This design was run with modified .lib files in place of the original ASAP7 PDK's. Gate delays, capacitances and power were changed (see the excerpt below), so these are not the results of the original ASAP7. The PDK's .lef, .gds and wire RC files are unchanged.

### src/rtl/nonogram_stream_parser.sv
// Nonogram board stream parser: header/payload byte pairs in, line-header and option words out via a FIFO.
// Optional protocol checking (sticky proto_err, ERR state) is enabled by defining PARSER_PROTO_CHECK_EN.
module nonogram_stream_parser #(
  parameter int MAX_ROWS        = 11,
  parameter int MAX_COLS        = 11,
  parameter int MAX_NUM_OPTIONS = 84,
  parameter int OUT_DEPTH       = 4,
  localparam int OPT_W   = (MAX_ROWS > MAX_COLS) ? MAX_ROWS : MAX_COLS,
  localparam int N_LINES = MAX_ROWS + MAX_COLS,
  localparam int LINE_W  = $clog2(N_LINES),
  localparam int CNT_W   = $clog2(MAX_NUM_OPTIONS + 1),
  localparam int M_W     = $clog2(MAX_ROWS + 1),
  localparam int N_W     = $clog2(MAX_COLS + 1)
) (
  input  logic                     clk,
  input  logic                     rst_n,
  input  logic [7:0]               byte_in,
  input  logic                     valid_in,
  output logic                     ready_in,
  output logic [OPT_W-1:0]         out_data,
  output logic                     out_is_header,
  output logic                     out_valid,
  input  logic                     out_ready,
  output logic [N_LINES*CNT_W-1:0] options_per_line,
  output logic [M_W-1:0]           m,
  output logic [N_W-1:0]           n,
  output logic                     board_done,
  output logic                     first_read,
  output logic                     proto_err
);

  localparam int PTR_W     = $clog2(OUT_DEPTH);
  localparam int OPT_IDX_W = $clog2(OPT_W);
  localparam logic [7:0]        OPT_W_B    = 8'(OPT_W);
  localparam logic [CNT_W-1:0]  CNT_MAX    = CNT_W'(MAX_NUM_OPTIONS);
  localparam logic [LINE_W-1:0] LAST_LINE  = LINE_W'(N_LINES - 1);

  localparam logic [2:0] S_IDLE  = 3'd0;
  localparam logic [2:0] S_DIM   = 3'd1;
  localparam logic [2:0] S_BOARD = 3'd2;
  localparam logic [2:0] S_LINE  = 3'd3;

  localparam logic [2:0] F_SB  = 3'b111;
  localparam logic [2:0] F_SL  = 3'b110;
  localparam logic [2:0] F_AND = 3'b101;
  localparam logic [2:0] F_OR  = 3'b010;
  localparam logic [2:0] F_EL  = 3'b001;
  localparam logic [2:0] F_EB  = 3'b000;

  logic              phase_q, phase_d;
  logic [2:0]        flag_q, flag_d;
  logic [2:0]        state_q, state_d;
  logic [LINE_W-1:0] line_idx_q, line_idx_d;
  logic [OPT_W-1:0]  opt_q, opt_d;
  logic [CNT_W-1:0]  cnt_q [N_LINES];
  logic [CNT_W-1:0]  cnt_d [N_LINES];
  logic [M_W-1:0]    m_q, m_d;
  logic [N_W-1:0]    n_q, n_d;
  logic              board_done_q, board_done_d;
  logic              first_read_q, first_read_d;
  logic              first_pend_q, first_pend_d;
  logic [PTR_W:0]    wr_ptr_q, wr_ptr_d, rd_ptr_q, rd_ptr_d;
  logic [OPT_W:0]    fifo_mem [OUT_DEPTH];
  logic [OPT_W:0]    head, push_word;
  logic              accept, pay_acc, pop, push, full, empty;
  logic [7:0]        and_idx, line_len;
  logic [CNT_W-1:0]  cur_cnt;
  logic              err, drop;

  assign full     = (wr_ptr_q[PTR_W] != rd_ptr_q[PTR_W]) &&
                    (wr_ptr_q[PTR_W-1:0] == rd_ptr_q[PTR_W-1:0]);
  assign empty    = (wr_ptr_q == rd_ptr_q);
  assign ready_in = !full;
  assign accept   = valid_in && ready_in;
  assign pay_acc  = accept && phase_q;
  assign out_valid = !empty;
  assign pop      = out_valid && out_ready;
  assign head     = fifo_mem[rd_ptr_q[PTR_W-1:0]];
  // Gate with out_valid so stale FIFO contents never show as data (and reset drives 0).
  assign out_data      = out_valid ? head[OPT_W-1:0] : '0;
  assign out_is_header = out_valid && head[OPT_W];

  assign and_idx  = {1'b0, byte_in[7:1]};
  // Rows come first in line order; row lines span n cells, column lines span m.
  assign line_len = (line_idx_q < LINE_W'(m_q)) ? 8'(n_q) : 8'(m_q);
  assign cur_cnt  = cnt_q[line_idx_q];

`ifdef PARSER_PROTO_CHECK_EN
  localparam logic [2:0] S_ERR      = 3'd4;
  localparam logic [7:0] MAX_ROWS_B = 8'(MAX_ROWS);
  localparam logic [7:0] MAX_COLS_B = 8'(MAX_COLS);
  logic proto_err_q, proto_err_d;

  always_comb begin
    err  = 1'b0;
    drop = (state_q == S_ERR) && (flag_q != F_SB);
    if (!drop) begin
      unique case (flag_q)
        F_SB:        err = (byte_in == 8'd0) ||
                           (byte_in > ((state_q == S_DIM) ? MAX_ROWS_B : MAX_COLS_B));
        F_SL:        err = (state_q != S_BOARD) ||
                           ((LINE_W+1)'(line_idx_q) >= (LINE_W+1)'(m_q) + (LINE_W+1)'(n_q));
        F_AND:       err = (state_q != S_LINE) || (and_idx >= line_len);
        F_OR, F_EL:  err = (state_q != S_LINE) || (cur_cnt == CNT_MAX);
        F_EB:        err = (state_q != S_BOARD);
        default:     err = 1'b0;
      endcase
    end
  end

  always_ff @(posedge clk or negedge rst_n) begin
    if (!rst_n) proto_err_q <= 1'b0;
    else        proto_err_q <= proto_err_d;
  end
  assign proto_err = proto_err_q;
`else
  assign err       = 1'b0;
  assign drop      = 1'b0;
  assign proto_err = 1'b0;
`endif

  always_comb begin
    // NOTE: every _d gets its hold value first so no path through this block infers a latch.
    phase_d      = phase_q;
    flag_d       = flag_q;
    state_d      = state_q;
    line_idx_d   = line_idx_q;
    opt_d        = opt_q;
    cnt_d        = cnt_q;
    m_d          = m_q;
    n_d          = n_q;
    first_pend_d = first_pend_q;
    board_done_d = 1'b0;
    first_read_d = 1'b0;
    push         = 1'b0;
    push_word    = '0;
`ifdef PARSER_PROTO_CHECK_EN
    proto_err_d  = proto_err_q;
    if (pay_acc && err) begin
      state_d     = S_ERR;
      proto_err_d = 1'b1;
    end
`endif
    if (accept) phase_d = !phase_q;
    if (accept && !phase_q) flag_d = byte_in[7:5];

    if (pay_acc && !err && !drop) begin
      unique case (flag_q)
        F_SB: begin
          line_idx_d   = '0;
          opt_d        = '0;
          cnt_d        = '{default: '0};
          first_pend_d = 1'b1;
`ifdef PARSER_PROTO_CHECK_EN
          proto_err_d  = 1'b0;
`endif
          if (state_q == S_DIM) begin
            m_d     = byte_in[M_W-1:0];
            state_d = S_BOARD;
          end else begin
            n_d     = byte_in[N_W-1:0];
            state_d = S_DIM;
          end
        end
        F_SL: begin
          push               = 1'b1;
          push_word          = {1'b1, OPT_W'(line_idx_q)};
          opt_d              = '0;
          cnt_d[line_idx_q]  = '0;
          state_d            = S_LINE;
        end
        F_AND: begin
          if (and_idx < line_len && and_idx < OPT_W_B)
            opt_d[and_idx[OPT_IDX_W-1:0]] = byte_in[0];
        end
        F_OR, F_EL: begin
          push      = 1'b1;
          push_word = {1'b0, opt_q};
          opt_d     = '0;
          if (cur_cnt != CNT_MAX) cnt_d[line_idx_q] = cur_cnt + 1'b1;
          if (first_pend_q) begin
            first_read_d = 1'b1;
            first_pend_d = 1'b0;
          end
          if (flag_q == F_EL) begin
            line_idx_d = (line_idx_q == LAST_LINE) ? '0 : line_idx_q + 1'b1;
            state_d    = S_BOARD;
          end
        end
        F_EB: begin
          state_d      = S_IDLE;
          board_done_d = 1'b1;
        end
        default: ;
      endcase
    end

    wr_ptr_d = wr_ptr_q + (PTR_W+1)'(push);
    rd_ptr_d = rd_ptr_q + (PTR_W+1)'(pop);
  end

  // NOTE: the FIFO storage has no reset; pointers define validity and out_data is gated.
  always_ff @(posedge clk) begin
    if (push) fifo_mem[wr_ptr_q[PTR_W-1:0]] <= push_word;
  end

  // NOTE: sequential state is updated only with non-blocking assignments.
  always_ff @(posedge clk or negedge rst_n) begin
    if (!rst_n) begin
      phase_q      <= 1'b0;
      flag_q       <= '0;
      state_q      <= S_IDLE;
      line_idx_q   <= '0;
      opt_q        <= '0;
      cnt_q        <= '{default: '0};
      m_q          <= '0;
      n_q          <= '0;
      board_done_q <= 1'b0;
      first_read_q <= 1'b0;
      first_pend_q <= 1'b0;
      wr_ptr_q     <= '0;
      rd_ptr_q     <= '0;
    end else begin
      phase_q      <= phase_d;
      flag_q       <= flag_d;
      state_q      <= state_d;
      line_idx_q   <= line_idx_d;
      opt_q        <= opt_d;
      cnt_q        <= cnt_d;
      m_q          <= m_d;
      n_q          <= n_d;
      board_done_q <= board_done_d;
      first_read_q <= first_read_d;
      first_pend_q <= first_pend_d;
      wr_ptr_q     <= wr_ptr_d;
      rd_ptr_q     <= rd_ptr_d;
    end
  end

  for (genvar i = 0; i < N_LINES; i++) begin : g_opl
    assign options_per_line[i*CNT_W +: CNT_W] = cnt_q[i];
  end

  assign m          = m_q;
  assign n          = n_q;
  assign board_done = board_done_q;
  assign first_read = first_read_q;

endmodule
### config.mk
export PLATFORM = asap7
export DESIGN_NAME = nonogram_stream_parser
export DESIGN_NICKNAME = d
export VERILOG_FILES = /design/src/rtl/nonogram_stream_parser.sv
export SDC_FILE = /design/constraint.sdc
export NUM_CORES = 1
export LEC_CHECK = 0
export BC_NLDM_LIB_FILES = /design/modified/asap7sc7p5t_AO_RVT_FF_nldm_211120.lib /design/modified/asap7sc7p5t_INVBUF_RVT_FF_nldm_220122.lib /design/modified/asap7sc7p5t_OA_RVT_FF_nldm_211120.lib /design/modified/asap7sc7p5t_SIMPLE_RVT_FF_nldm_211120.lib /design/modified/asap7sc7p5t_SEQ_RVT_FF_nldm_220123.lib
export BUFFER_PORTS_ARGS = -buffer_cell BUFx4_ASAP7_75t_R
export CORE_MARGIN = 0.75
export CORE_UTILIZATION = 59
export CORNER = BC
export DETAILED_ROUTE_END_ITERATION = 12
export MAX_ROUTING_LAYER = M5
export PLACE_DENSITY = 0.79
export SLEW_MARGIN = 10
export SYNTH_ARGS = -nofsm -noshare
export SYNTH_HDL_FRONTEND = slang
export SYNTH_SLANG_ARGS = --single-unit
### constraint.sdc
# times in ps, capacitances in fF
create_clock -name clk -period 430 [get_ports clk]
set_clock_uncertainty 10 [all_clocks]
set_input_delay 86 -clock clk [delete_from_list [all_inputs] [get_ports clk]]
set_output_delay 86 -clock clk [all_outputs]
set_load 2 [all_outputs]
### asap7_excerpts/config.mk
# From asap7/config.mk (excerpt)
# A value set with ?= is a default, which the design's own settings replace.
export DONT_USE_CELLS          = *x1p*_ASAP7* *xp*_ASAP7*
export DONT_USE_CELLS          += SDF* ICG*
export MIN_ROUTING_LAYER       ?= M2
export MIN_CLK_ROUTING_LAYER   ?= M4
export MAX_ROUTING_LAYER       ?= M7
### asap7_excerpts/tech.lef
# From asap7/lef/asap7_tech_1x_201209.lef (excerpt)
LAYER M1
  TYPE ROUTING ;
  DIRECTION VERTICAL ;
  PITCH 0.036 ;
  WIDTH 0.018 ;
END M1
LAYER M2
  TYPE ROUTING ;
  DIRECTION HORIZONTAL ;
  WIDTH 0.018 ;
  PITCH 0.045 0.036 ;
END M2
LAYER M3
  TYPE ROUTING ;
  DIRECTION VERTICAL ;
  PITCH 0.036 ;
  WIDTH 0.018 ;
END M3
LAYER M4
  TYPE ROUTING ;
  DIRECTION HORIZONTAL ;
  PITCH 0.048 ;
  WIDTH 0.024 ;
END M4
LAYER M5
  TYPE ROUTING ;
  DIRECTION VERTICAL ;
  PITCH 0.048 ;
  WIDTH 0.024 ;
END M5
LAYER M6
  TYPE ROUTING ;
  DIRECTION HORIZONTAL ;
  PITCH 0.064 ;
  WIDTH 0.032 ;
END M6
LAYER M7
  TYPE ROUTING ;
  DIRECTION VERTICAL ;
  PITCH 0.064 ;
  WIDTH 0.032 ;
  TYPE ROUTING ;
  DIRECTION VERTICAL ;
END M7
# From asap7/lef/asap7sc7p5t_28_R_1x_220121a.lef (excerpt)
SITE asap7sc7p5t
  CLASS CORE ;
  SIZE 0.054 BY 0.270 ;
END asap7sc7p5t
### asap7_excerpts/setRC.tcl
# From asap7/setRC.tcl (excerpt)
# Resistance in kohm and capacitance in fF, per um of wire. Final timing uses extracted values instead.
set_layer_rc -layer M2 -resistance 4.62311E-02 -capacitance 1.84542E-01
set_layer_rc -layer M3 -resistance 3.63251E-02 -capacitance 1.53955E-01
set_layer_rc -layer M4 -resistance 2.03083E-02 -capacitance 1.89434E-01
set_layer_rc -layer M5 -resistance 1.93005E-02 -capacitance 1.71593E-01
set_layer_rc -layer M6 -resistance 1.18619E-02 -capacitance 1.76146E-01
set_layer_rc -layer M7 -resistance 1.25311E-02 -capacitance 1.47030E-01
set_wire_rc -signal -resistance 3.23151E-02 -capacitance 1.73323E-01
set_wire_rc -clock -resistance 5.13971E-02 -capacitance 1.44549E-01
### asap7_excerpts/modified/cells.lib
/* modified .lib: these are not the original PDK's values */
/* An excerpt, not the whole library; the values are the modified ones that the flow read. It holds,
   for a selection of cell families, the type with the most instances after synthesis (run 1). Some
   cells of the worst setup path after layout (run 1) are included. Delay tables are given for some
   arcs of that path, cut to the rows and columns near its slews and loads. Of an arc's conditions,
   only those that set its delay on the path are kept. Further tables are examples, with their first
   few index points only. Units and nominal conditions, the same in each file, are given once. Other
   cells, attributes and tables are omitted. */
/* /design/modified/asap7sc7p5t_AO_RVT_FF_nldm_211120.lib (modified) */
library (asap7sc7p5t_AO_RVT_FF_nldm_211120) {
  delay_model : table_lookup;
  capacitive_load_unit (1,ff);
  leakage_power_unit : "1pW";
  time_unit : "1ps";
  voltage_unit : "1V";
  nom_voltage : 0.77;
  lu_table_template (delay_template_7x7_x1) {
    variable_1 : input_net_transition;
    variable_2 : total_output_net_capacitance;
  }
  cell (AO21x1_ASAP7_75t_R) {
    area : 0.08748;
    leakage_power () {
      value : 95.9577;
    }
    pin (Y) {
      direction : output;
      function : "(A1 * A2) + (B)";
      timing () {
        related_pin : "A1";
        timing_sense : positive_unate;
        timing_type : combinational;
        cell_fall (delay_template_7x7_x1) {
          index_1 ("5, 10, 20, 40");
          index_2 ("1.44, 2.88, 5.76");
          values ( \
            "12.4952, 15.3703, 20.6324", \
            "13.6285, 16.5074, 21.7732", \
            "15.8281, 18.7123, 23.9824", \
            "19.0641, 22.0311, 27.386" \
          );
        }
      }
    }
    pin (A1) {
      direction : input;
      capacitance : 0.675809;
    }
    pin (A2) {
      direction : input;
      capacitance : 0.691249;
    }
    pin (B) {
      direction : input;
      capacitance : 0.691565;
    }
  }
}
/* /design/modified/asap7sc7p5t_INVBUF_RVT_FF_nldm_220122.lib (modified) */
library (asap7sc7p5t_INVBUF_RVT_FF_nldm_211120) {
  lu_table_template (delay_template_7x7_x1) {
    variable_1 : input_net_transition;
    variable_2 : total_output_net_capacitance;
  }
  cell (BUFx24_ASAP7_75t_R) {
    area : 0.4374;
    pin (Y) {
      direction : output;
      function : "A";
      timing () {
        related_pin : "A";
        timing_sense : positive_unate;
        timing_type : combinational;
        cell_fall (delay_template_7x7_x1) {
          index_1 ("40, 80");
          index_2 ("46.08, 92.16");
          values ( \
            "40.3338, 48.5099", \
            "50.2869, 58.6937" \
          );
        }
      }
    }
    pin (A) {
      direction : input;
      capacitance : 3.23311;
    }
  }
  cell (BUFx2_ASAP7_75t_R) {
    area : 0.0729;
    leakage_power () {
      value : 70.4527;
    }
    pin (Y) {
      direction : output;
      function : "A";
    }
    pin (A) {
      direction : input;
      capacitance : 0.715532;
    }
  }
  cell (INVx1_ASAP7_75t_R) {
    area : 0.04374;
    leakage_power () {
      value : 49.9028;
    }
    pin (Y) {
      direction : output;
      function : "!A";
      timing () {
        related_pin : "A";
        timing_sense : negative_unate;
        timing_type : combinational;
        cell_rise (delay_template_7x7_x1) {
          index_1 ("5, 10");
          index_2 ("0.72, 1.44, 2.88");
          values ( \
            "4.63325, 6.39499, 9.84474", \
            "5.95176, 7.89517, 11.3294" \
          );
        }
      }
    }
    pin (A) {
      direction : input;
      capacitance : 0.581159;
    }
  }
}
/* /design/modified/asap7sc7p5t_OA_RVT_FF_nldm_211120.lib (modified) */
library (asap7sc7p5t_OA_RVT_FF_nldm_211120) {
  lu_table_template (delay_template_7x7_x1) {
    variable_1 : input_net_transition;
    variable_2 : total_output_net_capacitance;
  }
  power_lut_template (power_template_7x7_x1) {
    variable_1 : input_transition_time;
    variable_2 : total_output_net_capacitance;
  }
  cell (OAI21x1_ASAP7_75t_R) {
    area : 0.11664;
    pin (Y) {
      direction : output;
      function : "(!A1 * !A2) + (!B)";
      timing () {
        related_pin : "B";
        timing_sense : negative_unate;
        timing_type : combinational;
        when : "(!A1 * A2)";
        cell_rise (delay_template_7x7_x1) {
          index_1 ("5, 10");
          index_2 ("0.72, 1.44, 2.88");
          values ( \
            "3.25102, 3.99179, 5.45258", \
            "4.15466, 5.0958, 6.65421" \
          );
        }
      }
    }
    pin (A1) {
      direction : input;
      capacitance : 1.27639;
    }
    pin (A2) {
      direction : input;
      capacitance : 1.11129;
    }
    pin (B) {
      direction : input;
      capacitance : 1.42026;
    }
  }
  cell (OAI22x1_ASAP7_75t_R) {
    area : 0.1458;
    leakage_power () {
      value : 172.912;
    }
    pin (Y) {
      direction : output;
      function : "(!A1 * !A2) + (!B1 * !B2)";
      internal_power () {
        related_pin : "B2";
        when : "(!A1 * A2 * !B1)";
        rise_power (power_template_7x7_x1) {
          index_1 ("5, 10");
          index_2 ("0.72, 1.44, 2.88");
          values ( \
            "0.473846, 0.475104, 0.478123", \
            "0.465727, 0.466115, 0.471418" \
          );
        }
      }
    }
    pin (A1) {
      direction : input;
      capacitance : 1.23357;
    }
    pin (A2) {
      direction : input;
      capacitance : 1.37525;
    }
    pin (B1) {
      direction : input;
      capacitance : 1.13752;
    }
    pin (B2) {
      direction : input;
      capacitance : 1.28674;
    }
  }
}
/* /design/modified/asap7sc7p5t_SIMPLE_RVT_FF_nldm_211120.lib (modified) */
library (asap7sc7p5t_SIMPLE_RVT_FF_nldm_250407) {
  lu_table_template (delay_template_7x7) {
    variable_1 : input_net_transition;
    variable_2 : total_output_net_capacitance;
  }
  power_lut_template (power_template_7x7) {
    variable_1 : input_transition_time;
    variable_2 : total_output_net_capacitance;
  }
  cell (AND2x2_ASAP7_75t_R) {
    area : 0.08748;
    cell_leakage_power : 143.482;
    leakage_power () {
      value : 143.482;
    }
    pin (Y) {
      direction : output;
      function : "(A * B)";
    }
    pin (A) {
      direction : input;
      capacitance : 0.639046;
    }
    pin (B) {
      direction : input;
      capacitance : 0.652022;
    }
  }
  cell (AND4x2_ASAP7_75t_R) {
    area : 0.11664;
    pin (Y) {
      direction : output;
      function : "(A * B * C * D)";
      timing () {
        related_pin : "C";
        timing_sense : positive_unate;
        timing_type : combinational;
        cell_rise (delay_template_7x7) {
          index_1 ("10, 20");
          index_2 ("1.44, 2.88");
          values ( \
            "24.3546, 27.3318", \
            "25.6732, 28.6479" \
          );
        }
      }
    }
    pin (A) {
      direction : input;
      capacitance : 0.742238;
    }
    pin (B) {
      direction : input;
      capacitance : 0.693415;
    }
    pin (C) {
      direction : input;
      capacitance : 0.690845;
    }
    pin (D) {
      direction : input;
      capacitance : 0.710881;
    }
  }
  cell (NAND2x1_ASAP7_75t_R) {
    area : 0.08748;
    cell_leakage_power : 104.423;
    leakage_power () {
      value : 104.423;
    }
    pin (Y) {
      direction : output;
      function : "(!A) + (!B)";
      timing () {
        related_pin : "A";
        timing_sense : negative_unate;
        timing_type : combinational;
        cell_rise (delay_template_7x7) {
          index_1 ("20, 40");
          index_2 ("0.72, 1.44");
          values ( \
            "11.5566, 13.8094", \
            "15.5029, 18.3982" \
          );
        }
      }
      internal_power () {
        related_pin : "B";
        rise_power (power_template_7x7) {
          index_1 ("5, 10, 20");
          index_2 ("0.72, 1.44, 2.88");
          values ( \
            "0.372948, 0.407753, 0.439599", \
            "0.340151, 0.370348, 0.405471", \
            "0.328556, 0.346621, 0.370856" \
          );
        }
      }
    }
    pin (A) {
      direction : input;
      capacitance : 1.14372;
    }
    pin (B) {
      direction : input;
      capacitance : 1.14538;
    }
  }
  cell (NOR2x1_ASAP7_75t_R) {
    area : 0.08748;
    cell_leakage_power : 67.4332;
    leakage_power () {
      value : 67.4332;
    }
    pin (Y) {
      direction : output;
      function : "(!A * !B)";
      timing () {
        related_pin : "A";
        timing_sense : negative_unate;
        timing_type : combinational;
        cell_rise (delay_template_7x7) {
          index_1 ("5, 10, 20");
          index_2 ("0.72, 1.44");
          values ( \
            "7.68816, 9.82867", \
            "9.06912, 11.278", \
            "10.8482, 13.4818" \
          );
        }
      }
    }
    pin (A) {
      direction : input;
      capacitance : 1.11123;
    }
    pin (B) {
      direction : input;
      capacitance : 1.12627;
    }
  }
  cell (OR3x1_ASAP7_75t_R) {
    area : 0.08748;
    cell_leakage_power : 75.719;
    leakage_power () {
      value : 75.719;
    }
    pin (Y) {
      direction : output;
      function : "(A) + (B) + (C)";
      timing () {
        related_pin : "A";
        timing_sense : positive_unate;
        timing_type : combinational;
        cell_rise (delay_template_7x7) {
          index_1 ("5, 10, 20");
          index_2 ("0.72, 1.44");
          values ( \
            "11.8828, 14.3587", \
            "13.5567, 16.0357", \
            "15.8432, 18.3579" \
          );
        }
      }
    }
    pin (A) {
      direction : input;
      capacitance : 0.614473;
    }
    pin (B) {
      direction : input;
      capacitance : 0.576396;
    }
    pin (C) {
      direction : input;
      capacitance : 0.607492;
    }
  }
  cell (TIEHIx1_ASAP7_75t_R) {
    area : 0.04374;
    cell_leakage_power : 1.24538;
    leakage_power () {
      value : 1.24538;
    }
    pin (H) {
      direction : output;
      function : "1";
    }
  }
  cell (XNOR2x2_ASAP7_75t_R) {
    area : 0.16038;
    cell_leakage_power : 219.198;
    leakage_power () {
      value : 219.198;
    }
    pin (Y) {
      direction : output;
      function : "(A * B) + (!A * !B)";
      timing () {
        related_pin : "A";
        timing_sense : non_unate;
        timing_type : combinational;
        cell_rise (delay_template_7x7) {
          index_1 ("5, 10");
          index_2 ("1.44, 2.88");
          values ( \
            "20.3206, 22.5426", \
            "21.4529, 23.6802" \
          );
        }
      }
    }
    pin (A) {
      direction : input;
      capacitance : 1.36362;
    }
    pin (B) {
      direction : input;
      capacitance : 1.27807;
    }
  }
}
/* /design/modified/asap7sc7p5t_SEQ_RVT_FF_nldm_220123.lib (modified) */
library (asap7sc7p5t_SEQ_RVT_FF_nldm_220123) {
  lu_table_template (delay_template_7x7) {
    variable_1 : input_net_transition;
    variable_2 : total_output_net_capacitance;
  }
  power_lut_template (passive_power_template_7x1) {
    variable_1 : input_transition_time;
  }
  cell (DFFASRHQNx1_ASAP7_75t_R) {
    area : 0.37908;
    leakage_power () {
      value : 278.38;
    }
    pin (QN) {
      direction : output;
      function : "IQN";
      timing () {
        related_pin : "CLK";
        timing_sense : non_unate;
        timing_type : rising_edge;
        cell_fall (delay_template_7x7) {
          index_1 ("5, 10, 20");
          index_2 ("2.88, 5.76");
          values ( \
            "56.5755, 68.2318", \
            "58.4363, 70.0891", \
            "61.8299, 73.4833" \
          );
        }
      }
    }
    pin (CLK) {
      direction : input;
      capacitance : 0.452837;
      internal_power () {
        when : "(!D * !RESETN * !SETN * !QN)";
        rise_power (passive_power_template_7x1) {
          index_1 ("5, 10, 20");
          values ( \
            "0.34119, 0.336253, 0.331471" \
          );
        }
      }
    }
    pin (D) {
      direction : input;
      capacitance : 0.561086;
    }
    pin (RESETN) {
      direction : input;
      capacitance : 0.722618;
    }
    pin (SETN) {
      direction : input;
      capacitance : 1.04801;
    }
    ff (IQN,IQNN) {
      clear : "!SETN";
      clocked_on : "CLK";
      next_state : "!D";
      preset : "!RESETN";
    }
  }
}
The following results are with the modified .lib, not the original.
After elaboration in Yosys (flattened, before gate mapping)
Memory sizes are Yosys's and may differ from the RTL's.
Cells that the tools add are included.
{"block": "word_totals", "reg_bits": 194, "latch_bits": 0, "mem_bits_rw": 48, "mem_bits_ro": 0, "inputBits": 12, "elab_cells": 124, "mem_count": 1}
{"block": "classes", "addsub": 4, "n_mul": 0, "n_div": 0, "magnitude_cmp": 7, "eq_ne": 14, "shifts": 0, "mux": 33, "bitwise": 4, "n_reduce_logical": 27}
{"name": "fifo_mem", "depth": 4, "word_bits": 12, "read_ports": 1, "rd_clocked_by_memory_dff": 0, "wr": 1, "line_no": "63", "rtl": "logic [OPT_W:0] fifo_mem [OUT_DEPTH];"}
{"operator": "one-hot mux 154 bit (3 select lines)", "n": 1}
{"operator": "bitwise AND 154 bit", "n": 1}
{"operator": "bitwise mux 154 bit", "n": 1}
{"operator": "2-to-1 mux 154 bit", "n": 1}
{"operator": "inverter 154 bit", "n": 1}
{"operator": "binary-select mux 7 bit (select 5 bit)", "n": 1}
{"operator": "demux 7 bit (select 5 bit)", "n": 1}
{"operator": "one-hot mux 12 bit (2 select lines)", "n": 1}
{"operator": "2-to-1 mux 11 bit", "n": 2}
{"operator": "one-hot mux 11 bit (2 select lines)", "n": 1}
{"operator": "2-to-1 mux 7 bit", "n": 3}
{"operator": "AND reduction 3 bit", "n": 6}
{"operator": "2-to-1 mux 12 bit", "n": 1}
{"operator": "one-hot mux 3 bit (4 select lines)", "n": 1}
{"operator": "bitwise mux 11 bit", "n": 1}
{"operator": "2-to-1 mux 1 bit", "n": 10}
{"operator": "2-to-1 mux 5 bit", "n": 2}
{"operator": "one-hot mux 5 bit (2 select lines)", "n": 1}
{"operator": "equality test 3 bit, second input constant", "n": 3}
{"operator": "logical AND 1 bit", "n": 9}
{"operator": "adder 7 x 1 -> 7 bit, second input constant", "n": 1}
{"operator": "< comparator 7 x 4 -> 1 bit", "n": 1}
{"operator": "< comparator 7 x 4 -> 1 bit, second input constant", "n": 1}
{"operator": "!= test 7 bit, second input constant", "n": 1}
{"operator": "30 further kinds", "n": 37}

Logic depth before layout (Yosys ltp)
Gate-level depths: netlist (run 1).
{"block": "depth", "word_depth": 8, "depth_mapped": 15, "ltp_nobuf": 9}

Worst setup path before layout (run 1)
No wires, ideal clock.
{"block": "synth_path", "path_type": "flip-flop to flip-flop", "start": "register line_idx_q[3]", "end": "register cnt_q, in the netlist options_per_line[87]", "t_arrival_ps": 319.7, "required_ps": 401.4, "slack_ps": 81.7, "stages_incl_launch_ff": 13, "synth_period_minus_slack_ps": 348.3, "path_cell_list": "DFFASRHQNx1 -> BUFx4f -> NAND2x1 -> NOR2x2 -> OA21x2 -> OR4x1 -> OR3x1 -> NAND2x1 -> XNOR2x2 -> OR3x1 -> BUFx2 -> BUFx2 -> OAI22x1"}
{"block": "synth_via", "elab_chain_len": 8, "elab_cells_between_ends": 18, "classes_between": "add/sub: 1; order compare: 2; eq/ne: 2; mux: 8; bitwise: 3; reduce/logical: 2"}
{"element": "start, declared", "line_no": "53", "rtl": "logic [LINE_W-1:0] line_idx_q, line_idx_d;"}
{"element": "start signal, assigned", "line_no": "227", "rtl": "line_idx_q <= line_idx_d;"}
{"element": "inverter 5 -> 6 bit (not written as such) *", "line_no": "86, 169, 180"}
{"element": "binary-select mux 7 bit (select 5 bit), or another cell as far along", "line_no": "86", "rtl": "assign cur_cnt = cnt_q[line_idx_q];"}
{"element": "2-to-1 mux 7 bit (not written as such) / logical AND 1 bit (equally long branches)", "line_no": "86, 169, 180"}
{"element": "2-to-1 mux 7 bit, on equally long branches", "line_no": "86, 169, 180"}
{"element": "adder 7 x 1 -> 7 bit / demux 7 bit (select 5 bit) (equally long branches)", "line_no": "180, 169"}
{"element": "bitwise mux 154 bit / inverter 154 bit (equally long branches)"}
{"element": "2-to-1 mux 154 bit / bitwise AND 154 bit (equally long branches)"}
{"element": "one-hot mux 154 bit (3 select lines)", "line_no": "148", "rtl": "unique case (flag_q)"}
{"element": "end signal, assigned", "line_no": "229", "rtl": "cnt_q <= cnt_d;"}
{"element": "end, declared", "line_no": "55", "rtl": "logic [CNT_W-1:0] cnt_q [N_LINES];"}
Every way passes the cells marked *; elsewhere a longest branch is shown, timed or not. The select of a mux whose other input is x is not followed.
A chain may end at the register's enable or synchronous reset.

Worst setup path in the final report (run 1)
{"block": "layout_path", "start": "register line_idx_q[1]", "end": "register cnt_q, in the netlist options_per_line[24]"}
Same word-level chain as after synthesis.

Cells and area after synthesis (run 1), for the excerpt's cell types
{"cell_type": "INVx1", "n": 227, "total_area_um2": 9.929}
{"cell_type": "DFFASRHQNx1", "n": 193, "total_area_um2": 73.162}
{"cell_type": "NAND2x1", "n": 150, "total_area_um2": 13.122}
{"cell_type": "AO21x1", "n": 130, "total_area_um2": 11.372}
{"cell_type": "OAI22x1", "n": 111, "total_area_um2": 16.184}
{"cell_type": "BUFx2", "n": 65, "total_area_um2": 4.738}
{"cell_type": "NOR2x1", "n": 55, "total_area_um2": 4.811}
{"cell_type": "AND2x2", "n": 33, "total_area_um2": 2.887}
{"cell_type": "OAI21x1", "n": 22, "total_area_um2": 2.566}
{"cell_type": "OR3x1", "n": 16, "total_area_um2": 1.400}
{"cell_type": "XNOR2x2", "n": 14, "total_area_um2": 2.245}
{"cell_type": "AND4x2", "n": 2, "total_area_um2": 0.233}
{"cell_type": "TIEHIx1", "n": 1, "total_area_um2": 0.044}
{"cell_type": "types not in the excerpt (30)", "n": 404, "total_area_um2": 54.719}
{"cell_type": "all cells", "n": 1423, "total_area_um2": 197.413}

Slew, load and delay along the final worst setup path (run 1)
With extracted wires. A load is pins plus wire; the timer also models wire resistance, so a delay can differ from the table's value at that load.
{"block": "layout_launch", "path_type": "flip-flop to flip-flop", "launch_clock_arrival_ps": 84.8}
{"cell_type": "DFFASRHQNx1", "pins": "CLK -> QN", "edges": "rise -> fall", "wire_delay_in_ps": 0.0, "in_slew_ps": 15.2, "load_cap_fF": 4.25, "arc_delay_ps": 65.6, "t_out_ps": 150.4}
{"cell_type": "BUFx24", "pins": "A -> Y", "edges": "fall -> fall", "wire_delay_in_ps": 0.3, "in_slew_ps": 42.3, "load_cap_fF": 74.87, "arc_delay_ps": 35.3, "t_out_ps": 185.9}
{"cell_type": "AND4x1", "pins": "A -> Y", "edges": "fall -> fall", "wire_delay_in_ps": 52.8, "in_slew_ps": 167.0, "load_cap_fF": 6.09, "arc_delay_ps": 37.8, "t_out_ps": 276.5}
{"cell_type": "NAND2x1", "pins": "A -> Y", "edges": "fall -> rise", "wire_delay_in_ps": 1.0, "in_slew_ps": 32.3, "load_cap_fF": 1.11, "arc_delay_ps": 15.4, "t_out_ps": 293.0}
{"cell_type": "AND4x2", "pins": "D -> Y", "edges": "rise -> rise", "wire_delay_in_ps": 0.1, "in_slew_ps": 16.2, "load_cap_fF": 3.69, "arc_delay_ps": 29.3, "t_out_ps": 322.4}
{"cell_type": "AND2x2", "pins": "B -> Y", "edges": "rise -> rise", "wire_delay_in_ps": 0.1, "in_slew_ps": 17.5, "load_cap_fF": 2.26, "arc_delay_ps": 17.5, "t_out_ps": 340.1}
{"cell_type": "AND4x2", "pins": "C -> Y", "edges": "rise -> rise", "wire_delay_in_ps": 0.3, "in_slew_ps": 10.4, "load_cap_fF": 2.08, "arc_delay_ps": 25.7, "t_out_ps": 366.1}
{"cell_type": "AOI21x1", "pins": "A2 -> Y", "edges": "rise -> fall", "wire_delay_in_ps": 0.2, "in_slew_ps": 12.7, "load_cap_fF": 10.69, "arc_delay_ps": 20.5, "t_out_ps": 386.8}
{"cell_type": "BUFx6f", "pins": "A -> Y", "edges": "fall -> fall", "wire_delay_in_ps": 1.1, "in_slew_ps": 41.2, "load_cap_fF": 39.73, "arc_delay_ps": 33.0, "t_out_ps": 420.9}
{"cell_type": "BUFx4f", "pins": "A -> Y", "edges": "fall -> fall", "wire_delay_in_ps": 20.2, "in_slew_ps": 76.6, "load_cap_fF": 8.87, "arc_delay_ps": 36.6, "t_out_ps": 477.6}
{"cell_type": "AO21x1", "pins": "A1 -> Y", "edges": "fall -> fall", "wire_delay_in_ps": 0.5, "in_slew_ps": 19.4, "load_cap_fF": 1.54, "arc_delay_ps": 15.8, "t_out_ps": 494.0}
{"cell_type": "OAI21x1", "pins": "B -> Y", "edges": "fall -> rise", "wire_delay_in_ps": 0.1, "in_slew_ps": 8.8, "load_cap_fF": 0.76, "arc_delay_ps": 4.0, "t_out_ps": 498.1}
{"block": "layout_path_end", "t_arrival_ps": 498.2, "required_ps": 488.8, "slack_ps": -9.4}

The following results are with the modified .lib, not the original.
==> results.md, run 1 <==
| Group | Parameter | Reported |
|:---|:---|:---|
| floorplanning | Initial core utilization | 59.8% |
| outcome | Outcome | complete, but fails checks |
| worst setup path | Maximum fanout count along the critical path | 79 |
| final layout | Final cell area excluding filler cells | 230 sq um |
| clocking | Clock buffer depth | 3 |
| yosys | Register bit total from synthesis | 241 |
| routing | Count of routing violations after the opening detailed-route iteration | 486 |
| clocking | Clock-pin slew of the registers on the worst-case setup and hold paths | 16 ps |
| routing | Detailed Route WL | 4.91 mm |
| floorplanning | Die extent in x | 19.8 microns |
| yosys | Syn avg cell area | 0.139 sq um |
| timing | Least setup slack across all paths after layout | -9.38 ps |
| placement | Instance area after placement | 225 sq um |
| clocking | CTS tree | done |
| final layout | Most frequent cells in the layout | 235 x INVx1_ASAP7_75t_R, 193 x DFFASRHQNx1_ASAP7_75t_R, 193 x TIEHIx1_ASAP7_75t_R |
| final layout | ANT cells | 0 |
| yosys | Synthesized area | 197 sq um |
| global routing | Largest net degree at the start of global routing | 80 |
| routing | M2 wire length | 1.71 mm |
| yosys | Syn Inst Count | 1423 |
| worst setup path | Worst Path Class, Setup | flop to flop |
| timing | Final setup violation count | 15 |
| timing | Slew at the pin closest to its max-slew limit | 192 ps |
| timing | Worst rel slew slack | 40.1% |
| global routing | Overall fraction of global-route tracks in use | 19.5% |
| yosys | Number of different library cells in the post-synthesis netlist | 43 |
| routing | M3 wirelength from detailed routing | 2.34 mm |
| yosys | Most used flip-flop cell after synthesis | DFFASRHQNx1_ASAP7_75t_R |
| clocking | # clock sinks | 241 |
| timing | Sum of negative setup slack | -91.1 ps |
| yosys | Proportion of synthesized chip area in sequential cells | 44.2% |
| routing | Routed length per placed instance | 2.56 microns |
| hold path | HP Class | input pin to async pin |
| floorplanning | Row count | 67 |
| floorplanning | Boundary pin count | 191 |
| final layout | Nets | 1784 |
| timing | Final hold viol count | 3 |
| worst setup path | Endpoint type of the worst setup path | flop |
| routing | DR WL M4 | 738 microns |
| power | Static power due to leakage | 151 nW |
| global routing | Leftover overflow at the end of global routing | 0 |
| routing | Vias per cell | 7.92 |
| placement | HPWL reported at the end of detailed placement | 3.59 mm |
| routing | Via total after detailed routing | 15.2k |
| power | Power per standard cell area | 22400 mW/mm^2 |
| worst setup path | Arrival time at the worst endpoint | 498 ps |
| routing | Pre-Repair DR Iteration Count | 4 |
| clocking | CTS buffer count | 23 |
| power | Pwr Total | 5.15 mW |
| final layout | Most common cell after layout, fill and taps aside | INVx1_ASAP7_75t_R |
| clocking | Root buf cell | BUFx4_ASAP7_75t_R |
| floorplanning | Core region area | 330 sq um |
| floorplanning | Total Die Area | 392 sq um |
| power | Worst ir drop on vdd | 6.40 mV |
| yosys | Post-synth top area cell | DFFASRHQNx1_ASAP7_75t_R |
| routing | Count of nets left with antenna violations after detail routing | 0 |
| timing | Min Hold Slack | -5.54 ps |
| timing | Minimum period implied by the final worst setup slack | 439 ps |
| yosys | Cells taking the most area after synthesis | DFFASRHQNx1_ASAP7_75t_R 37%, OAI22x1_ASAP7_75t_R 8.2%, DFFHQNx1_ASAP7_75t_R 7.1%, NAND2x1_ASAP7_75t_R 6.6%, AO21x1_ASAP7_75t_R 5.8% |
| yosys | Synth async-reset ratio | 80.1% |
| global routing | Vias in the first global route | 13.3k |
| timing | Max-slew violation count | 0 |
| worst setup path | Required time at the endpoint of the critical path | 489 ps |
| clocking | Insertion delay to the later sink of the worst-skew pair | 87 ps |
| outcome | Violations in the final reports | hold timing, setup timing |
| yosys | Yosys warning total | 1 |
| floorplanning | Vertical die dimension | 19.8 microns |
| placement | IO Port Bufs | 189 |
| global routing | Global-route wire length before repair | 7.41 mm |
| placement | GPL Wtd Cong | 0.668 |
| final layout | Fraction of final layout cells sized beyond drive strength 1 | 28.1% |
| yosys | Share of the synthesized area in the top cell type | 37.1% |
| clocking | Level count of the clock H-tree | 1 |
| run | # Max-Cap Violations | 0 |
| final layout | Area delta synth->final | 16.6% |
| routing | Residual DRC count | 0 |
| timing | Final critical-path share of the clock period | 102% |
| worst setup path | Worst setup SP type | flop |
| timing | Maximum operating frequency | 2.28 GHz |
[worst paths after layout]
| path | from | depth (start not counted) | endpoint | slack [ps] |
|---|---|---|---|---|
| worst max-delay path | line_idx_q[1]$_DFFE_PN0P_ | 11 | options_per_line[24]$_DFFE_PN0P_ | -9 |
| worst min register to register | options_per_line[104]$_DFFE_PN0P_ | 1 | options_per_line[104]$_DFFE_PN0P_ | 33 |
| max in group asynchronous | rst_n | 2 | options_per_line[36]$_DFFE_PN0P_ | 279 |
| worst min-delay path | rst_n | 1 | n[3]$_DFFE_PN0P_ | -6 |
| worst max register to register | line_idx_q[1]$_DFFE_PN0P_ | 11 | options_per_line[24]$_DFFE_PN0P_ | -9 |
| min in group clk | byte_in[5] | 2 | flag_q[0]$_DFFE_PN0P_ | 5 |
[cells in the mapped netlist (2+ instances only)]
master and instances:
AND2x2_ASAP7_75t_R 33, AND3x1_ASAP7_75t_R 20, AND4x1_ASAP7_75t_R 18, AND4x2_ASAP7_75t_R 2, AO211x2_ASAP7_75t_R 2, AO21x1_ASAP7_75t_R 130
AO221x1_ASAP7_75t_R 2, AO22x1_ASAP7_75t_R 5, AOI211x1_ASAP7_75t_R 5, AOI21x1_ASAP7_75t_R 59, AOI22x1_ASAP7_75t_R 3, BUFx12f_ASAP7_75t_R 3
BUFx2_ASAP7_75t_R 65, BUFx3_ASAP7_75t_R 17, BUFx4f_ASAP7_75t_R 8, BUFx6f_ASAP7_75t_R 6, DFFASRHQNx1_ASAP7_75t_R 193, DFFHQNx1_ASAP7_75t_R 48
INVx1_ASAP7_75t_R 227, NAND2x1_ASAP7_75t_R 150, NAND3x1_ASAP7_75t_R 3, NOR2x1_ASAP7_75t_R 55, NOR3x1_ASAP7_75t_R 3, OA211x2_ASAP7_75t_R 95
OA21x2_ASAP7_75t_R 69, OA33x2_ASAP7_75t_R 6, OAI21x1_ASAP7_75t_R 22, OAI22x1_ASAP7_75t_R 111, OR2x2_ASAP7_75t_R 13, OR3x1_ASAP7_75t_R 16
OR4x1_ASAP7_75t_R 8, XNOR2x2_ASAP7_75t_R 14, XOR2x2_ASAP7_75t_R 2
[what timing repair did]
item                                    in CTS  in global routing
endpoints found under the setup margin       0                 21
hold buffers                                 0                  2
setup buffers                                0                  1
gates resized for setup                      0                  1
endpoints found under the hold margin        0                  2
[registers in the layout, summed over array words and instances, names as in the netlist]
register,flops
options_per_line,154
rd_ptr_q,3
board_done,1
m,4
opt_q,11
state_q,2
flag_q,3
phase_q,1
line_idx_q,5
fifo_mem,48
first_read,1
wr_ptr_q,3
n,4
first_pend_q,1
[metrics by stage]
step / util (%) / worst slack [ps] / hold slack [ps] / std cells
detailed placement: 68.1 / 42.3 / 32.3 / 1878
global placement: 68.1 / 45.6 / 32.1 / 1878
CTS: 69.6 / 38.4 / 1.75 / 1916
global route: 69.7 / -0.529 / 0.0931 / 1919
floorplan: - / 81.7 / 30.9 / 1615
finish: 69.7 / -9.38 / -5.54 / 1919
[metal layers]
metal  share of wire [%]  track usage [%]  vias up
M7                     0                -        -
M6                     0                -        0
M5                   2.6             2.43        0
M4                    15             3.31      159
M3                    48             29.5     1363
M2                    35             38.3     8372
M1                     -                -     5313
[power by group]
group          switching [mW]  leakage [nW]  internal, mW
logic                    1.49           107          1.52
registers               0.353          40.4          1.27
clock network           0.279          3.44         0.244
[logic make-up (layout without fill, tap and decap cells)]
| kind of cell | Yosys count | in the layout | share of synthesized area (%) |
|---|---|---|---|
| buffers and inverters | 326 | 496 | 9.50 |
| AO/OA/AOI/OAI | 512 | 512 | 30.0 |
| flip-flops | 241 | 241 | 44.2 |
| other | 2 | 194 | 0.0443 |
| AND/OR/NAND/NOR | 325 | 325 | 14.9 |
| XOR/XNOR | 17 | 17 | 1.39 |
[worst max-delay path, cell delays in order, from the launching register on]
cell	delay, ps
DFFASRHQNx1_ASAP7_75t_R	66
BUFx24_ASAP7_75t_R	35
AND4x1_ASAP7_75t_R	38
NAND2x1_ASAP7_75t_R	15
AND4x2_ASAP7_75t_R	29
AND2x2_ASAP7_75t_R	18
AND4x2_ASAP7_75t_R	26
AOI21x1_ASAP7_75t_R	20
BUFx6f_ASAP7_75t_R	33
BUFx4f_ASAP7_75t_R	37
AO21x1_ASAP7_75t_R	16
OAI21x1_ASAP7_75t_R	4
[layout make-up]
| class | count | area (sq um) |
|---|---|---|
| clock buffers | 27 | 4.30 |
| clock inverters | 11 | 0.787 |
| fillers | 1765 | 100 |
| inverters | 227 | 9.93 |
| multi-input cells | 854 | 91.4 |
| flip-flops and latches | 241 | 87.2 |
| well taps | 134 | 3.91 |
| tie cells | 194 | 8.49 |
| repair buffers | 231 | 24.1 |
Note: power is estimated with default switching activity, not from simulation.
==> run 2, diff against run 1 <==
- GPL_TIMING_DRIVEN: unset -> 0
- SKIP_LAST_GASP: unset -> 1
The following results are with the modified .lib, not the original.
==> run 2 against run 1 <==
Compared with the run above:
- the flow now finishes without violations
- hold slack better by 8.3 ps
- first-iteration DRC count is 14% lower
- non-clock buffer count up 63
- total power rose by 2.9%
- combinational power increased by 4%
- sequential cell count did not move
- sequential share of layout area fell by 0.88 points
- design area is 2.4% higher
- fmax is 10% higher
- count of clock-buffer cells in the layout grew 6
- register-to-register slack improved by 40 ps
- largest power group unchanged
==> results.md, run 2 (synthesis results as in run 1) <==
| Group | Parameter | Reported | Delta |
|:---|:---|:---|:---|
| clocking | Clock-pin slew of the registers on the worst-case setup and hold paths | 15 ps | was 16 ps |
| worst setup path | Cell with the largest stage delay on the worst path | DFFASRHQNx1_ASAP7_75t_R | unchanged |
| worst setup path | Cells on worst reg2reg path | 13 | was 11 |
| routing | Top sig layer | M5 | unchanged |
| final layout | Most common cell after layout, fill and taps aside | INVx1_ASAP7_75t_R | unchanged |
| floorplanning | Core region area | 330 sq um | unchanged |
| final layout | Fraction of final layout cells sized beyond drive strength 1 | 30.8% | was 28.1% |
| worst setup path | Number of buffers and inverters on the critical path | 5 | was 3 |
| routing | Count of routing violations after the opening detailed-route iteration | 418 | was 486 |
| worst setup path | Worst setup SP type | flop | unchanged |
| floorplanning | Vertical die dimension | 19.8 microns | unchanged |
| worst setup path | Most frequent CP cell | BUFx2_ASAP7_75t_R | was AND4x2_ASAP7_75t_R |
| worst setup path | Maximum fanout count along the critical path | 10 | was 79 |
| power | Worst ir drop on vdd | 5.98 mV | was 6.40 mV |
| routing | Vias per cell | 7.95 | was 7.92 |
| worst setup path | Arrival time at the worst endpoint | 456 ps | was 498 ps |
| power | Pwr Total | 5.30 mW | was 5.15 mW |
| worst setup path | Worst Path Class, Setup | flop to flop | unchanged |
| placement | HPWL reported at the end of detailed placement | 4.00 mm | was 3.59 mm |
| global routing | Global-route wire length before repair | 7.90 mm | was 7.41 mm |
| clocking | Number of buffers inserted by hold repair at cts | 1 | was 0 |
| worst setup path | Reg-to-reg critical path endpoint | options_per_line[46]$_DFFE_PN0P_ | was options_per_line[24]$_DFFE_PN0P_ |
| final layout | Most frequent cells in the layout | 232 x INVx1_ASAP7_75t_R, 193 x DFFASRHQNx1_ASAP7_75t_R, 193 x TIEHIx1_ASAP7_75t_R | was 235 x INVx1_ASAP7_75t_R, 193 x DFFASRHQNx1_ASAP7_75t_R, 193 x TIEHIx1_ASAP7_75t_R |
| clocking | CTS tree | done | unchanged |
| power | Power per standard cell area | 22500 mW/mm^2 | was 22400 mW/mm^2 |
| routing | M3 wirelength from detailed routing | 2.51 mm | was 2.34 mm |
| power | Static power due to leakage | 155 nW | was 151 nW |
| global routing | Leftover overflow at the end of global routing | 0 | unchanged |
| timing | Max-slew violation count | 0 | unchanged |
| clocking | Level count of the clock H-tree | 1 | unchanged |
| placement | GPL Wtd Cong | 0.727 | was 0.668 |
| clocking | Root buf cell | BUFx4_ASAP7_75t_R | unchanged |
| global routing | Largest net degree at the start of global routing | 85 | was 80 |
| worst setup path | Required time at the endpoint of the critical path | 487 ps | was 489 ps |
| placement | IO Port Bufs | 189 | unchanged |
| final layout | Nets | 1847 | was 1784 |
| routing | Pre-Repair DR Iteration Count | 4 | unchanged |
| timing | Final setup violation count | 0 | was 15 |
| timing | Maximum operating frequency | 2.51 GHz | was 2.28 GHz |
| hold path | HP Class | input pin to async pin | unchanged |
| clocking | Clock buffer depth | 3 | unchanged |
| floorplanning | Boundary pin count | 191 | unchanged |
| clocking | # clock sinks | 241 | unchanged |
| worst setup path | Cell family with the largest share of critical-path delay | buffers and inverters | was simple AND/OR/NAND/NOR gates |
| worst setup path | Endpoint type of the worst setup path | flop | unchanged |
| timing | Minimum period implied by the final worst setup slack | 399 ps | was 439 ps |
| timing | Final critical-path share of the clock period | 92.8% | was 102% |
| routing | Routed length per placed instance | 2.72 microns | was 2.56 microns |
| routing | M2 wire length | 1.79 mm | was 1.71 mm |
| outcome | Outcome | complete, no violations | was complete, but fails checks |
| floorplanning | Initial core utilization | 59.8% | unchanged |
| worst setup path | CP Cell Sequence | INVx1 > BUFx2 > BUFx2 > OA211x2 > AO21x1 > AOI22x1 > AND2x2 > AND4x2 > AO21x2 > BUFx6f > BUFx3 > AOI21x1 > OAI22x1 | was BUFx24 > AND4x1 > NAND2x1 > AND4x2 > AND2x2 > AND4x2 > AOI21x1 > BUFx6f > BUFx4f > AO21x1 > OAI21x1 |
| clocking | Post_cts resized | 0 | unchanged |
| routing | DR WL M4 | 943 microns | was 738 microns |
| worst setup path | Minimum setup slack among reg-to-reg paths | 31 ps | was -9 ps |
| timing | Final hold viol count | 0 | was 3 |
| routing | Via total after detailed routing | 15.8k | was 15.2k |
| final layout | Area delta synth->final | 19.3% | was 16.6% |
| floorplanning | Row count | 67 | unchanged |
| worst setup path | Reg2reg start | line_idx_q[0]$_DFFE_PN0P_ | was line_idx_q[1]$_DFFE_PN0P_ |
| final layout | Max reg flops | 154 | unchanged |
| floorplanning | Die extent in x | 19.8 microns | unchanged |
| timing | Sum of negative setup slack | 0 ps | was -91.1 ps |
| final layout | ANT cells | 0 | unchanged |
| routing | Count of nets left with antenna violations after detail routing | 0 | unchanged |
| timing | RSZ-0062 raised after global routing | no |  |
| routing | Residual DRC count | 0 | unchanged |
| routing | Detailed Route WL | 5.40 mm | was 4.91 mm |
| clocking | Post-CTS repair timing setup buffer count | 0 | unchanged |
| clocking | Insertion delay to the later sink of the worst-skew pair | 88 ps | was 87 ps |
| clocking | CTS buffer count | 23 | unchanged |
| floorplanning | Total Die Area | 392 sq um | unchanged |
| timing | Slew at the pin closest to its max-slew limit | 207 ps | was 192 ps |
| global routing | Vias in the first global route | 13.6k | was 13.3k |
| global routing | Overall fraction of global-route tracks in use | 21.4% | was 19.5% |
| run | # Max-Cap Violations | 0 | unchanged |
| worst setup path | Slowest Stage Delay on Critical Path | 68 ps | was 66 ps |
| timing | Worst rel slew slack | 35.2% | was 40.1% |
==> run 2: per-stage QoR <==
step	setup slack (ps)	instances	hold slack [ps]	utilization, %	cell area, sq um
2_1_floorplan	81.7	1615	30.9	-	206
3_3_place_gp	46.9	1938	32.2	69.4	229
3_5_place_dp	45.3	1940	32.4	69.6	230
4_1_cts	36.9	1981	1.99	71.3	235
5_1_grt	25.2	1984	0.942	71.4	236
6_report	31.0	1984	2.79	71.4	236
==> run 2: worst register-to-register path: stages (launching register included) <==
cell,delay [ps]
DFFASRHQNx1_ASAP7_75t_R,68
INVx1_ASAP7_75t_R,16
BUFx2_ASAP7_75t_R,33
BUFx2_ASAP7_75t_R,38
OA211x2_ASAP7_75t_R,32
AO21x1_ASAP7_75t_R,14
AOI22x1_ASAP7_75t_R,14
AND2x2_ASAP7_75t_R,18
AND4x2_ASAP7_75t_R,26
AO21x2_ASAP7_75t_R,14
BUFx6f_ASAP7_75t_R,20
BUFx3_ASAP7_75t_R,35
AOI21x1_ASAP7_75t_R,27
OAI22x1_ASAP7_75t_R,14
==> run 2: final cells by class <==
type                       instances  area [sq um]
clock inverter                     7         0.379
tie                              194          8.49
inverter                         227          9.93
tap                              134          3.91
clock buffer                      33          5.03
multi-input combinational        854          91.4
sequential                       241          87.2
fill                            1861          94.6
buffer                            99          8.82
timing repair buffer             195          20.5
==> run 2: worst max-delay path by stage <==
stage	startpoint	to	slack [ps]	depth (start not counted)
global placement	line_idx_q[3]$_DFFE_PN0P_	options_per_line[75]$_DFFE_PN0P_	47	13
floorplan	line_idx_q[3]$_DFFE_PN0P_	options_per_line[87]$_DFFE_PN0P_	82	12
CTS	wr_ptr_q[0]$_DFF_PN0_	out_data[1]	37	6
detailed placement	line_idx_q[3]$_DFFE_PN0P_	options_per_line[12]$_DFFE_PN0P_	45	13
global route	line_idx_q[3]$_DFFE_PN0P_	options_per_line[47]$_DFFE_PN0P_	25	13
finish	line_idx_q[0]$_DFFE_PN0P_	options_per_line[46]$_DFFE_PN0P_	31	13
==> run 2: where the power goes <==
part           switching [mW]  internal, mW  leakage [nW]
combinational            1.58          1.55           111
clock                   0.286         0.277          3.77
sequential              0.344          1.27          40.4
==> run 2: routing by layer <==
metal / vias to the layer above / GRT usage, %
M7: - / -
M6: 0 / -
M5: 0 / 2.67
M4: 180 / 5.51
M3: 1572 / 31.6
M2: 8578 / 41.0
M1: 5441 / -
==> run 3, diff against run 2 <==
- CORE_UTILIZATION: 59 -> 35
- CTS_BUF_LIST: unset -> BUFx2_ASAP7_75t_R
- PLACE_DENSITY: 0.79 -> 0.52
The following results are with the modified .lib, not the original.
==> run 3 against run 2 <==
Compared with the run above:
- fmax shrank 5.6%
- worst setup slack lost 24 ps
- clock power shrank 25%
- final cell count grew 3.2%
- sequential cell count is the same
- total power shrank 2.4%
- sequential share of layout area shrank 0.062 points
- critical path type unchanged
==> results.md, run 3 (synthesis results as in run 1) <==
| Group | Parameter | Reported | Delta |
|:---|:---|:---|:---|
| final layout | ANT cells | 0 | unchanged |
| clocking | Insertion delay to the later sink of the worst-skew pair | 88 ps | about the same |
| placement | HPWL reported at the end of detailed placement | 4.60 mm | was 4.00 mm |
| floorplanning | Total Die Area | 638 sq um | was 392 sq um |
| floorplanning | Initial core utilization | 35.5% | was 59.8% |
| power | Static power due to leakage | 154 nW | was 155 nW |
| power | Power per standard cell area | 21900 mW/mm^2 | was 22500 mW/mm^2 |
| worst setup path | Minimum setup slack among reg-to-reg paths | 7 ps | was 31 ps |
| global routing | Leftover overflow at the end of global routing | 0 | unchanged |
| routing | Vias per cell | 7.68 | was 7.95 |
| timing | RSZ-0062 raised after global routing | no | unchanged |
| routing | Residual DRC count | 0 | unchanged |
| timing | Least setup slack across all paths after layout | 7.40 ps | was 31.0 ps |
| run | # Max-Cap Violations | 0 | unchanged |
| clocking | Post_cts resized | 0 | unchanged |
| final layout | Area delta synth->final | 19.5% | was 19.3% |
| timing | Max-slew violation count | 0 | unchanged |
| floorplanning | Core region area | 557 sq um | was 330 sq um |
| global routing | Global-route wire length before repair | 8.89 mm | was 7.90 mm |
| routing | Routed length per placed instance | 3.05 microns | was 2.72 microns |
| timing | Final critical-path share of the clock period | 98.3% | was 92.8% |
| routing | Detailed Route WL | 6.25 mm | was 5.40 mm |
| placement | IO Port Bufs | 189 | unchanged |
| clocking | CTS tree | done | unchanged |
| timing | Minimum period implied by the final worst setup slack | 423 ps | was 399 ps |
| placement | GPL Wtd Cong | 0.662 | was 0.727 |
| worst setup path | Endpoint type of the worst setup path | flop | unchanged |
| final layout | Multi-input logic area | 91.4 sq um | unchanged |
| global routing | Largest net degree at the start of global routing | 68 | was 85 |
| final layout | Non-filler instance count after layout | 2048 | was 1984 |
| timing | Worst rel slew slack | 34.0% | was 35.2% |
| timing | Sum of negative setup slack | 0 ps | unchanged |
| clocking | # clock sinks | 241 | unchanged |
| power | Worst ir drop on vdd | 3.95 mV | was 5.98 mV |
| outcome | Outcome | complete, no violations | unchanged |
| final layout | Layout filler cell count | 2970 | was 1861 |
| worst setup path | Required time at the endpoint of the critical path | 499 ps | was 487 ps |
| placement | Post-placement worst setup slack | 30.0 ps | was 45.3 ps |
| clocking | Root buf cell | BUFx2_ASAP7_75t_R | was BUFx4_ASAP7_75t_R |
| floorplanning | Die extent in x | 25.2 microns | was 19.8 microns |
| timing | Final setup violation count | 0 | unchanged |
| worst setup path | Worst setup SP type | flop | unchanged |
| global routing | Vias in the first global route | 13.8k | was 13.6k |
| worst setup path | Arrival time at the worst endpoint | 492 ps | was 456 ps |
| routing | Via total after detailed routing | 15.7k | was 15.8k |
| final layout | Nets | 1868 | was 1847 |
| routing | Count of routing violations after the opening detailed-route iteration | 486 | was 418 |
| clocking | Clock-pin slew of the registers on the worst-case setup and hold paths | 23 ps | was 15 ps |
| timing | Slew at the pin closest to its max-slew limit | 211 ps | was 207 ps |
| routing | Pre-Repair DR Iteration Count | 4 | unchanged |
| floorplanning | Vertical die dimension | 25.2 microns | was 19.8 microns |
| clocking | CTS buffer count | 37 | was 23 |
| final layout | Max reg flops | 154 | unchanged |
| final layout | Storage cell area | 87.2 sq um | unchanged |
| global routing | Overall fraction of global-route tracks in use | 15.1% | was 21.4% |
| worst setup path | Worst Path Class, Setup | flop to flop | unchanged |
| clocking | Level count of the clock H-tree | 2 | was 1 |
| final layout | Fraction of final layout cells sized beyond drive strength 1 | 31.3% | was 30.8% |
| hold path | HP Class | input pin to flop | was input pin to async pin |
| final layout | Most common cell after layout, fill and taps aside | INVx1_ASAP7_75t_R | unchanged |
| clocking | Clock buffer depth | 3 | unchanged |
| routing | Count of nets left with antenna violations after detail routing | 0 | unchanged |
| worst setup path | Maximum fanout count along the critical path | 10 | unchanged |
| placement | Cell Count Post-Placement | 1981 | was 1940 |
| timing | Final hold viol count | 0 | unchanged |
| final layout | Most frequent cells in the layout | 240 x INVx1_ASAP7_75t_R, 193 x DFFASRHQNx1_ASAP7_75t_R, 193 x TIEHIx1_ASAP7_75t_R | was 232 x INVx1_ASAP7_75t_R, 193 x DFFASRHQNx1_ASAP7_75t_R, 193 x TIEHIx1_ASAP7_75t_R |
| floorplanning | Row count | 87 | was 67 |
| timing | Maximum operating frequency | 2.37 GHz | was 2.51 GHz |
| floorplanning | Boundary pin count | 191 | unchanged |
[run 3: cell count changes in the layout (fill, tap and decap cells not counted), sizes merged]
cell  change
BUF      +15
INV       +9
[run 3: final timing paths]
| check | startpoint | to | depth (start not counted) |
|---|---|---|---|
| setup / recovery | line_idx_q[0]$_DFFE_PN0P_ | options_per_line[9]$_DFFE_PN0P_ | 12 |
| hold / removal | byte_in[0] | opt_q[0]$_DFFE_PN0P_ | 3 |
| setup reg to reg | line_idx_q[0]$_DFFE_PN0P_ | options_per_line[9]$_DFFE_PN0P_ | 12 |
| hold reg to reg | first_pend_q$_DFFE_PN0P_ | first_read$_DFF_PN0_ | 2 |
| max in group asynchronous | rst_n | options_per_line[14]$_DFFE_PN0P_ | 6 |
| min in group asynchronous | rst_n | n[2]$_DFFE_PN0P_ | 4 |
[run 3: layout make-up]
type                    instances  area share [%]
clock inverters                16           0.327
inverters                     227            4.21
plain buffers                  99            3.74
flip-flops and latches        241            36.9
tie cells                     194            3.60
clock buffers                  41            1.27
well taps                     174            2.15
multi-input cells             854            38.7
repair buffers                202            9.04
[run 3: where the power goes]
group | switching, mW | leakage, nW | internal (mW)
Combinational | 1.60 | 111 | 1.55
Clock | 0.294 | 1.97 | 0.127
Sequential | 0.346 | 40.4 | 1.26
Total | 2.24 | 154 | 2.94
[run 3: timing repair]
action                                 4_1_cts  5_1_grt
setup buffers                                0        0
endpoints found under the hold margin       11        7
setup endpoints to repair                    0        0
hold buffers                                 6        4
[run 3: critical path, cell delays in order, from the launching register on]
cell and delay (ps):
DFFASRHQNx1_ASAP7_75t_R 72, INVx1_ASAP7_75t_R 16, BUFx2_ASAP7_75t_R 33, BUFx2_ASAP7_75t_R 38, OA211x2_ASAP7_75t_R 28, AO21x1_ASAP7_75t_R 16
AOI22x1_ASAP7_75t_R 14, AND2x2_ASAP7_75t_R 18, AND4x2_ASAP7_75t_R 27, AOI21x1_ASAP7_75t_R 20, NAND2x1_ASAP7_75t_R 47, BUFx4f_ASAP7_75t_R 38
OAI22x1_ASAP7_75t_R 11
[run 3: metal layers]
metal	GRT usage, %	up-vias	wire length, microns	share of wire (%)
M1	-	5487	-	-
M6	-	0	0	0
M5	2.13	0	144	2.3
M3	22.1	1013	2900	46
M4	2.62	172	550	8.8
M7	-	-	0	0
M2	29.9	9064	2660	42
[run 3: metrics by stage]
stage / instance area (sq um) / utilization (%) / hold slack [ps] / total power [mW]
global route: 236 / 42.4 / 2.01 / 5.35
finish: 236 / 42.4 / 12.0 / 5.17
detailed placement: 232 / 41.6 / 32.3 / 4.77
global placement: 230 / 41.3 / 32.3 / 4.76
floorplan: 206 / - / 30.9 / 3.89
CTS: 236 / 42.3 / 0.265 / 5.18
